--- config.mk ---
export PLATFORM = asap7
export DESIGN_NAME = trainer_truth_table_sequencer
export DESIGN_NICKNAME = d
export VERILOG_FILES = /design/src/rtl/trainer_truth_table_sequencer.sv
export SDC_FILE = /design/constraint.sdc
export NUM_CORES = 1
export LEC_CHECK = 0
export BUFFER_PORTS_ARGS = -buffer_cell BUFx4_ASAP7_75t_R
export CORE_ASPECT_RATIO = 1.1
export CORE_UTILIZATION = 54
export CORNER = TC
export CTS_BUF_LIST = BUFx2_ASAP7_75t_R
export DETAILED_ROUTE_END_ITERATION = 10
export PLACE_DENSITY = 0.79
export SYNTH_ARGS = -nofsm -noshare
export SYNTH_HDL_FRONTEND = slang
export SYNTH_SLANG_ARGS = --single-unit
--- constraint.sdc ---
# times in ps, capacitances in fF
create_clock -name clk -period 590 [get_ports clk]
set_input_delay 59 -clock clk [delete_from_list [all_inputs] [get_ports clk]]
set_output_delay 59 -clock clk [all_outputs]
set_load 1 [all_outputs]
--- src/rtl/trainer_truth_table_sequencer.sv ---
// ----------------------------------------------------------------------------
// trainer_truth_table_sequencer
//
// Stimulus stage for the trainer's logic-gate unit. A start request latches
// a gate select and then drives the four {a,b} input vectors in order. After
// each vector is applied, the block waits SETTLE_CYCLES cycles and then
// samples the gate output y. The four samples form a truth table, which is
// compared with the expected table for the latched gate.
//
// Parameters
//   SETTLE_CYCLES : wait cycles between applying a vector and sampling y.
//                   Legal range is 1..255 (8-bit counter).
//
// Ports
//   clk         in   single clock, rising edge
//   rst_n       in   asynchronous active-low reset
//   ena         in   block enable; low forces a synchronous abort to IDLE
//   start       in   run request, sampled only in IDLE with ena=1
//   sel_in      in   gate select [2:0], latched at start
//   y_in        in   gate-unit output
//   a_out       out  operand a
//   b_out       out  operand b
//   sel_out     out  latched gate select [2:0]
//   busy        out  high while a run is in progress
//   done        out  one-cycle pulse at run completion
//   table_valid out  high from done until the next start, abort or reset
//   table_out   out  captured truth table [3:0], bit index = {a,b}
//   pass        out  table_out matches the expected table (0 for sel 111)
// ----------------------------------------------------------------------------
module trainer_truth_table_sequencer #(
    parameter int unsigned SETTLE_CYCLES = 4
) (
    input  logic       clk,
    input  logic       rst_n,
    input  logic       ena,
    input  logic       start,
    input  logic [2:0] sel_in,
    input  logic       y_in,
    output logic       a_out,
    output logic       b_out,
    output logic [2:0] sel_out,
    output logic       busy,
    output logic       done,
    output logic       table_valid,
    output logic [3:0] table_out,
    output logic       pass
);

    typedef enum logic [1:0] {
        IDLE   = 2'd0,
        SETTLE = 2'd1,
        SAMPLE = 2'd2,
        DONE   = 2'd3
    } state_t;

    localparam logic [7:0] CNT_RELOAD = 8'(SETTLE_CYCLES - 1);

    state_t     state_q, state_d;
    logic [7:0] cnt_q, cnt_d;
    logic [1:0] idx_q, idx_d;
    logic       a_d, b_d;
    logic [2:0] sel_d;
    logic       busy_d, done_d, valid_d, pass_d;
    logic [3:0] table_d;
    logic [3:0] exp_table;

    // Reference table for the latched select; the reserved code 111 maps to
    // all zeros and has pass forced low separately.
    always_comb begin
        unique case (sel_out)
            3'b000:  exp_table = 4'b1000;  // AND
            3'b001:  exp_table = 4'b1110;  // OR
            3'b010:  exp_table = 4'b0111;  // NAND
            3'b011:  exp_table = 4'b0001;  // NOR
            3'b100:  exp_table = 4'b0110;  // XOR
            3'b101:  exp_table = 4'b1001;  // XNOR
            3'b110:  exp_table = 4'b0011;  // NOT a
            default: exp_table = 4'b0000;  // reserved
        endcase
    end

    // Next-state and next-output logic.
    always_comb begin
        // NOTE: every variable gets its hold value first, so no path through
        // the case below leaves one unassigned and infers a latch.
        state_d = state_q;
        cnt_d   = cnt_q;
        idx_d   = idx_q;
        a_d     = a_out;
        b_d     = b_out;
        sel_d   = sel_out;
        busy_d  = busy;
        done_d  = 1'b0;           // done is a single-cycle pulse
        valid_d = table_valid;
        pass_d  = pass;
        table_d = table_out;

        if (!ena) begin
            // Abort: clear everything except the latched select.
            state_d = IDLE;
            cnt_d   = 8'd0;
            idx_d   = 2'd0;
            a_d     = 1'b0;
            b_d     = 1'b0;
            busy_d  = 1'b0;
            valid_d = 1'b0;
            pass_d  = 1'b0;
            table_d = 4'b0000;
        end else begin
            unique case (state_q)
                IDLE: begin
                    if (start) begin
                        state_d = SETTLE;
                        sel_d   = sel_in;
                        idx_d   = 2'd0;
                        a_d     = 1'b0;
                        b_d     = 1'b0;
                        cnt_d   = CNT_RELOAD;
                        busy_d  = 1'b1;
                        valid_d = 1'b0;
                        pass_d  = 1'b0;
                        table_d = 4'b0000;
                    end
                end

                SETTLE: begin
                    if (cnt_q == 8'd0) begin
                        state_d = SAMPLE;
                    end else begin
                        cnt_d = cnt_q - 8'd1;
                    end
                end

                SAMPLE: begin
                    table_d[idx_q] = y_in;
                    if (idx_q == 2'd3) begin
                        // Results are registered on the final sampling edge
                        // so they are visible during the DONE cycle.
                        state_d = DONE;
                        done_d  = 1'b1;
                        valid_d = 1'b1;
                        pass_d  = (table_d == exp_table) && (sel_out != 3'b111);
                    end else begin
                        idx_d        = idx_q + 2'd1;
                        {a_d, b_d}   = idx_q + 2'd1;
                        cnt_d        = CNT_RELOAD;
                        state_d      = SETTLE;
                    end
                end

                DONE: begin
                    state_d = IDLE;
                    busy_d  = 1'b0;
                end

                default: state_d = IDLE;
            endcase
        end
    end

    // NOTE: state registers use non-blocking assignments so every flop
    // samples the values that existed before this edge.
    always_ff @(posedge clk or negedge rst_n) begin
        if (!rst_n) begin
            state_q     <= IDLE;
            cnt_q       <= 8'd0;
            idx_q       <= 2'd0;
            a_out       <= 1'b0;
            b_out       <= 1'b0;
            sel_out     <= 3'b000;
            busy        <= 1'b0;
            done        <= 1'b0;
            table_valid <= 1'b0;
            table_out   <= 4'b0000;
            pass        <= 1'b0;
        end else begin
            state_q     <= state_d;
            cnt_q       <= cnt_d;
            idx_q       <= idx_d;
            a_out       <= a_d;
            b_out       <= b_d;
            sel_out     <= sel_d;
            busy        <= busy_d;
            done        <= done_d;
            table_valid <= valid_d;
            table_out   <= table_d;
            pass        <= pass_d;
        end
    end

endmodule

After elaboration in Yosys (flattened, before gate mapping)

Index checks and enable logic that the tools add are counted.

Flip-flop bits (word level): 25
Output and inout bits: 13
Logic and storage cells: 87

Add/subtract/negate cells: 2
Magnitude comparators: 2
Equality and inequality tests: 20
Muxes and demuxes: 40
Reductions and logical operators: 12

Operator list:

| operator                                                                | number |
|---|---|
| 8-bit two-way mux                                                       | 4 |
| 4-bit one-hot mux with 7 select lines                                   | 1 |
| 8-bit one-hot mux with 3 select lines                                   | 1 |
| 3-bit inequality test, second input constant                            | 6 |
| 1-bit two-way mux                                                       | 15 |
| 2-bit two-way mux                                                       | 7 |
| 1-bit one-hot mux with 2 select lines                                   | 5 |
| 3-bit equality test, second input constant                              | 3 |
| 3-bit AND reduction                                                     | 3 |
| 8-bit logical NOT                                                       | 1 |
| 4-bit two-way mux                                                       | 2 |
| 2-bit one-hot mux with 4 select lines                                   | 1 |
| 4-bit one-hot mux with 2 select lines                                   | 1 |
| 8-bit by 1-bit subtractor with 8-bit output, second input constant      | 1 |
| 2-bit equality test, second input constant                              | 3 |
| 3-bit by 2-bit equality test with 1-bit output, second input constant   | 2 |
| 3-bit by 1-bit inequality test with 1-bit output, second input constant | 2 |
| 2-bit AND reduction                                                     | 3 |
| 4-bit bitwise mux                                                       | 1 |
| 4-bit equality test                                                     | 1 |
| 4-bit by 1-bit inequality test with 1-bit output, second input constant | 1 |
| 2-bit one-hot mux with 2 select lines                                   | 1 |
| 4-bit AND reduction                                                     | 1 |
| 3-bit by 1-bit equality test with 1-bit output, second input constant   | 1 |
| 8 further kinds                                                         | 9 |

Logic depth before layout (Yosys ltp)

Gate-level depths: netlist of run 1.

Depth after elaboration: 10
Gate-level depth with buffers: 8
Depth with buffers taken out: 6

Worst setup path after synthesis of run 1

OpenSTA, ideal clock, no wires.

Path type: register to register
Start: register state_q[0]
End: register cnt_q[5]
Library setup time: 28.6 ps
Arrival: 259.6 ps
Slack: 301.8 ps
Stages on the path, launching flop included: 9
Cell sequence: DFFASRHQNx1 > NAND2x2 > OR2x2 > BUFx6f > OR3x2 > AO22x2 > BUFx6f > OA21x2 > OAI21x1

Cells in the longest elaborated chain, start to end: 3
Elaborated cells on any way between the ends: 10

Ends and longest elaborated chain:

| item                                                                                            | line | RTL |
|---|---|---|
| from (decl)                                                                                     | 58   | `state_t state_q, state_d;` |
| from (signal assigned)                                                                          | 177  | `state_q <= state_d;` |
| 2-bit equality test, or another cell as far along                                               | 110  | `unique case (state_q)` |
| 4-bit by 1-bit inequality test with 1-bit output (no source line), or another cell as far along | -    |  |
| 4-bit AND reduction (no source line) or 8-bit two-way mux (tied branches)                       | -    |  |
| to (signal assigned)                                                                            | 178  | `cnt_q <= cnt_d;` |
| to (decl)                                                                                       | 59   | `logic [7:0] cnt_q, cnt_d;` |

Parallel ways exist; a longest one is shown, timed or not.
A chain may end at the register's enable or synchronous reset.

Worst setup path in the final report of run 1

Start: register cnt_q[1]
End: register cnt_q[3]

Cells in the longest elaborated chain, start to end: 4
Elaborated cells on any way between the ends: 7

Ends and longest elaborated chain:

| item                                        | line | RTL |
|---|---|---|
| 8-bit by 1-bit subtractor with 8-bit output | 130  | `cnt_d = cnt_q - 8'd1;` |
| 8-bit two-way mux                           | 127  | `if (cnt_q == 8'd0) begin` |
| 8-bit one-hot mux with 3 select lines       | 110  |  |
| 8-bit two-way mux                           | 98   | `if (!ena) begin` |

Parallel ways exist; a longest one is shown, timed or not. The select of a mux whose other input is x is not followed.

==> summary.txt, run 1 <==
Logic synthesis
  • Seq cells post-synth: 23
  • Seq/Total Area, Yosys: 0.419
  • Synth Warn #: 1
  • Yosys cell types: 34
  • Avg Inst Size Synth: 0.140 um^2
  • Post-Synthesis Cells: 148
  • Mapped cell area: 20.8 um^2
  • Post-synth ARST share: 1.00
  • Post-synth top flop: DFFASRHQNx1

STA
  • Worst Tran Pin Value: 86.3 ps
  • Setup TNS: 0 ps
  • Final setup fails: 0
  • Period utilization: 0.496
  • Max-slew headroom: 0.730
  • Fin Clk Skew: 4.56 ps
  • Slew Limit Fails: 0
  • Fin worst setup slack: 297 ps
  • RSZ-0062 raised after global routing: no
  • Final hold viol count: 0
  • Fmax: 3.42 GHz
  • Hold_ws: 11.4 ps
  • Crit path time final: 293 ps

Clocking
  • TritonCTS clock tree: done
  • H-tree levels: 1
  • Worst-case clock buffer depth: 2
  • Clock Latency Late Sink: 48 ps
  • Num CTS Buffers: 3
  • Clock Root Buffer: BUFx2
  • Post-CTS resize count: 0
  • Clk slew on worst S/H paths: 38 ps
  • Hold Buf Count CTS: 0
  • Post-CTS Setup Bufs: 0
  • Clock sink total: 23

Global route
  • Tot GR Track Use: 0.0688
  • Global route hottest layer: M2
  • Largest net degree at the start of global routing: 24
  • Vias in the first global route: 1362
  • GR Layer Usage M2: 0.163
  • Grt M3 use: 0.136
  • First-pass GRT wire length: 591 um
  • M4 Usage GRT: 0.0180
  • Grt ovf: 0

Placed design
  • Dpl cell area: 24.4 um^2
  • Post-DP HPWL: 277 um
  • IO Port Bufs: 20
  • Placer congestion estimate: 0.507
  • Pre-CTS setup slack: 295 ps

Drt
  • Total number of vias: 1465
  • Routed WL: 352 um
  • Post-route ant nets: 0
  • DR pass1 iterations: 3
  • Routed len/inst: 1.52 um
  • Vias per cell: 6.31
  • Residual DRC: 0
  • Iter 0 DRT Violations: 24

Finish
  • Final #Nets: 195
  • Commonest non-fill, non-tap cells in the layout: 23 x INVx1, 23 x DFFASRHQNx1, 23 x TIEHIx1, 20 x BUFx4, 12 x AO21x1
  • Storage element area: 8.72 um^2
  • FILL cells: 219
  • Post-Layout Inst Area: 24.7 um^2
  • Diodes inserted: 0
  • Syn-to-layout area delta: 18.6%
  • Multi-input logic area: 10.2 um^2
  • Core Util, Final: 0.675
  • Share of cells above drive strength 1: 0.285

Floorplan
  • Starting Density: 0.569
  • Die Wd: 7.92 um
  • Core ar.: 36.6 um^2
  • Row cnt: 23
  • Die H: 8.51 um
  • Num ports: 21
  • Die area: 67.3 um^2

Critical path
  • Crit path buf inv count: 0
  • CP required: 625 ps
  • Critical path peak fanout: 8
  • Worst path cell trace: AND5x2, AND3x1, NAND2x1, AO22x2, OAI21x1, AO32x2
  • Arrival @ worst endpoint: 328 ps
  • CP startpoint: cnt_q[1]$_DFFE_PN0P_
  • Critical path's slowest cell: DFFASRHQNx1
  • Reg2reg start: cnt_q[1]$_DFFE_PN0P_
  • Crit-path leading delay family: simple AND/OR/NAND/NOR gates
  • Crit-path max cell delay: 85 ps
  • Setup crit end kind: register
  • Setup crit start kind: register
  • WS Path Type: reg -> reg

Worst hold path
  • Hold Path Class: in -> async

Power
  • Peak supply drop: 3.08 mV
  • Pwr/cell area: 4120 nW/um^2
  • Leakage: 17.1 nW

Outcome
  • Run status: complete, no violations

Run
  • Max-cap viol count: 0
==> where the power goes <==
group          internal (mW)  switching, mW
sequential            0.0336        0.00595
combinational         0.0213         0.0204
clock                0.00694         0.0133
==> routing by layer <==
| metal | vias to the layer above | wire length, um |
|---|---|---|
| M1 | 563 | - |
| M2 | 808 | 134 |
| M3 | 81 | 175 |
| M4 | 13 | 32 |
| M5 | 0 | 9 |
| M6 | 0 | 0 |
| M7 | - | 0 |
==> flip-flops by register name (all words and copies together), names as in the netlist <==
name,flops
state_q,2
busy,1
table_out,4
idx_q,2
done,1
sel_out,3
pass,1
cnt_q,8
table_valid,1
==> cells in the mapped netlist (2+ instances only) <==
| master | instances | area share |
|---|---|---|
| AND2x2 | 6 | 0.025 |
| AND3x1 | 8 | 0.034 |
| AO21x1 | 12 | 0.050 |
| AO32x1 | 2 | 0.011 |
| AO32x2 | 2 | 0.013 |
| AOI22x1 | 2 | 0.014 |
| BUFx2 | 3 | 0.011 |
| BUFx3 | 3 | 0.013 |
| BUFx6f | 2 | 0.014 |
| DFFASRHQNx1 | 23 | 0.42 |
| INVx1 | 23 | 0.048 |
| NAND2x1 | 5 | 0.021 |
| NOR2x1 | 8 | 0.034 |
| OA21x2 | 9 | 0.044 |
| OAI21x1 | 8 | 0.045 |
| OAI22x1 | 6 | 0.042 |
| OR2x2 | 2 | 0.0084 |
| OR3x1 | 5 | 0.021 |
| OR4x1 | 3 | 0.015 |
| XNOR2x2 | 2 | 0.015 |
==> worst paths after layout <==
path / to / slack [ps] / cells past startpoint
setup / recovery: cnt_q[3]$_DFFE_PN0P_ / 297 / 6
hold / removal: sel_out[2]$_DFFE_PN0P_ / 11 / 1
setup reg to reg: cnt_q[3]$_DFFE_PN0P_ / 297 / 6
hold reg to reg: table_valid$_DFFE_PN0P_ / 55 / 1
max in group asynchronous: cnt_q[3]$_DFFE_PN0P_ / 558 / 1
min in group clk: sel_out[1]$_DFFE_PN0P_ / 32 / 2
==> cells by family (layout without fill, tap and decap cells) <==
| kind of cell | count (synthesis) | after routing | share of synthesized area |
|---|---|---|---|
| AOI/OAI and AO/OA | 49 | 49 | 0.281 |
| other | 1 | 23 | 0.00210 |
| and+or+nand+nor | 41 | 41 | 0.189 |
| buffers and inverters | 31 | 47 | 0.0856 |
| DFF | 23 | 23 | 0.419 |
| xor gates and xnor gates | 3 | 3 | 0.0231 |
==> layout make-up <==
| class | instances | area share |
|---|---|---|
| Tap cell | 46 | 0.0544 |
| Inverter | 23 | 0.0408 |
| Clock buffer | 4 | 0.0118 |
| Multi-Input combinational cell | 93 | 0.416 |
| Tie cell | 23 | 0.0408 |
| Sequential cell | 23 | 0.354 |
| Timing Repair Buffer | 20 | 0.0828 |
==> through the flow <==
| stage | power (mW) | std cells |
|---|---|---|
| CTS | 0.102 | 232 |
| detailed placement | 0.0820 | 228 |
| global placement | 0.0810 | 228 |
| global route | 0.105 | 232 |
| floorplan | 0.0757 | 170 |
| finish | 0.101 | 232 |
Power figures use the tool's default switching activity.
==> run 2: changes to the inputs <==
PLACE_DENSITY = 0.82   (was 0.79)
clock period = 245 ps   (was 590 ps; I/O delays follow)
==> summary.txt, run 2 (synthesized netlist as in run 1, its figures left out) <==
STA
  • Worst Tran Pin Value: 101 ps (was 86.3 ps)
  • Slew Limit Fails: 0 (unchanged)
  • Final hold viol count: 0 (unchanged)
  • RSZ-0062 raised after global routing: yes (was no)
  • Fmax: 3.93 GHz (was 3.42 GHz)
  • Setup TNS: -49.6 ps (was 0 ps)
  • Final setup fails: 8 (was 0)
  • Max-slew headroom: 0.685 (was 0.730)
  • Period utilization: 1.04 (was 0.496)
  • Fin worst setup slack: -9.64 ps (was 297 ps)
  • Fin Clk Skew: 3.99 ps (was 4.56 ps)
  • Crit path time final: 255 ps (was 293 ps)

Clocking
  • Num CTS Buffers: 3 (unchanged)
  • Clock Latency Late Sink: 48 ps (about the same)
  • Clock Root Buffer: BUFx2 (unchanged)
  • H-tree levels: 1 (unchanged)
  • Clk slew on worst S/H paths: 38 ps (about the same)
  • TritonCTS clock tree: done (unchanged)
  • Worst-case clock buffer depth: 2 (unchanged)
  • Clock sink total: 23 (unchanged)

Worst hold path
  • Cells on Worst Hold Path: 3
  • Worst Hold End: sel_out[2]$_DFFE_PN0P_
  • Worst hold path startpoint: sel_in[2]
  • Hold Path Class: in -> reg (was in -> async)

Critical path
  • Reg2reg start: idx_q[1]$_DFFE_PN0P_ (was cnt_q[1]$_DFFE_PN0P_)
  • WS Path Type: reg -> reg (unchanged)
  • Worst reg2reg setup slack: -10 ps (was 297 ps)
  • Reg2reg path depth: 5 (was 6)
  • Setup crit start kind: register (unchanged)
  • FF-to-FF End: cnt_q[4]$_DFFE_PN0P_ (was cnt_q[3]$_DFFE_PN0P_)
  • Setup crit end kind: register (unchanged)
  • Critical path peak fanout: 8 (unchanged)
  • CP required: 277 ps (was 625 ps)
  • Arrival @ worst endpoint: 287 ps (was 328 ps)

Finish
  • Diodes inserted: 0 (unchanged)
  • Largest register by flop count: cnt_q (unchanged)
  • Most common cell after layout, fill and taps aside: BUFx3
  • Final #Nets: 231 (was 195)
  • Share of cells above drive strength 1: 0.414 (was 0.285)
  • Commonest non-fill, non-tap cells in the layout: 29 x BUFx3, 23 x INVx1, 23 x DFFASRHQNx1, 23 x TIEHIx1, 20 x BUFx4 (was 23 x INVx1, 23 x DFFASRHQNx1, 23 x TIEHIx1, 20 x BUFx4, 12 x AO21x1)
  • Largest registers: cnt_q: 8 flops, table_out: 4 flops, sel_out: 3 flops (unchanged)
  • Core Util, Final: 0.765 (was 0.675)
  • Syn-to-layout area delta: 34.5% (was 18.6%)
  • Largest register FFs: 8 (unchanged)
  • Post-Layout Inst Area: 28.0 um^2 (was 24.7 um^2)

Floorplan
  • Die Wd: 7.92 um (unchanged)
  • Die H: 8.51 um (unchanged)
  • Core ar.: 36.6 um^2 (unchanged)
  • Die area: 67.3 um^2 (unchanged)
  • Row cnt: 23 (unchanged)
  • Num ports: 21 (unchanged)
  • Starting Density: 0.569 (unchanged)

Placed design
  • IO Port Bufs: 20 (unchanged)
  • Post-DP HPWL: 316 um (was 277 um)
  • Pre-CTS setup slack: -15.5 ps (was 295 ps)
  • Dpl cell area: 26.7 um^2 (was 24.4 um^2)
  • Placer congestion estimate: 0.524 (was 0.507)

Drt
  • Vias per cell: 6.17 (was 6.31)
  • Total number of vias: 1653 (was 1465)
  • Post-route ant nets: 0 (unchanged)
  • DR pass1 iterations: 4 (was 3)
  • Residual DRC: 0 (unchanged)
  • Routed WL: 398 um (was 352 um)
  • Routed len/inst: 1.49 um (was 1.52 um)
  • Iter 0 DRT Violations: 21 (was 24)

Global route
  • First-pass GRT wire length: 670 um (was 591 um)
  • Grt ovf: 0 (unchanged)
  • Tot GR Track Use: 0.0783 (was 0.0688)
  • Vias in the first global route: 1530 (was 1362)
  • Largest net degree at the start of global routing: 24 (unchanged)

Run
  • Max-cap viol count: 0 (unchanged)

Power
  • Peak supply drop: 7.04 mV (was 3.08 mV)
  • Leakage: 22.5 nW (was 17.1 nW)
  • Pwr/cell area: 9790 nW/um^2 (was 4120 nW/um^2)

Outcome
  • Failing checks: setup timing
  • Run status: finished with violations (was complete, no violations)
==> run 2: worst max path at each step <==
| stage | endpoint | startpoint | slack, ps |
|---|---|---|---|
| finish | cnt_q[4]$_DFFE_PN0P_ | idx_q[1]$_DFFE_PN0P_ | -10 |
| global route | cnt_q[5]$_DFFE_PN0P_ | idx_q[1]$_DFFE_PN0P_ | -16 |
| CTS | cnt_q[4]$_DFFE_PN0P_ | idx_q[1]$_DFFE_PN0P_ | -10 |
| detailed placement | cnt_q[5]$_DFFE_PN0P_ | cnt_q[0]$_DFFE_PN0P_ | -16 |
| global placement | cnt_q[5]$_DFFE_PN0P_ | cnt_q[0]$_DFFE_PN0P_ | -9 |
| floorplan | cnt_q[5]$_DFFE_PN0P_ | state_q[0]$_DFFE_PN0P_ | -41 |
==> run 2: repair_timing <==
action,4_1_cts,5_1_grt
hold buffers,5,1
setup endpoints to repair,8,8
hold endpoints to repair,26,2
resized for setup,4,0
setup buffers,3,1
pin swaps,5,1
==> run 2: area by class of cell <==
| class | instances | area (um^2) |
|---|---|---|
| Tap cell | 46 | 1.34 |
| Timing Repair Buffer | 56 | 5.16 |
| Clock buffer | 4 | 0.292 |
| Sequential cell | 23 | 8.72 |
| Tie cell | 23 | 1.01 |
| Inverter | 23 | 1.01 |
| Fill cell | 178 | 8.59 |
| Multi-Input combinational cell | 93 | 10.4 |
==> run 2: per-stage QoR <==
step | instances | total power, mW | hold WS, ps
global placement | 254 | 0.216 | 35.8
detailed placement | 254 | 0.219 | 36.4
floorplan | 170 | 0.182 | 3.34
finish | 268 | 0.274 | 13.9
CTS | 266 | 0.272 | 1.72
global route | 268 | 0.282 | 11.4
==> run 2: metal layers <==
layer	up-vias	global-route usage	wire, um
M1	635	-	-
M2	904	0.173	138
M3	101	0.165	208
M4	13	0.0212	41
M5	0	0.0218	10
M6	0	0	0
M7	-	0	0
==> run 2: where the power goes <==
part / leakage (nW) / internal, mW / total, mW / switching (mW)
logic: 18.8 / 0.0731 / 0.136 / 0.0634
registers: 3.45 / 0.0808 / 0.0878 / 0.00704
clock network: 0.273 / 0.0167 / 0.0495 / 0.0328
==> run 2: critical path: stages, from the launching register on <==
cell and delay [ps]:
DFFASRHQNx1 84, BUFx3 33, OR3x2 40, AO22x2 41
OAI21x1 11, AO32x2 29
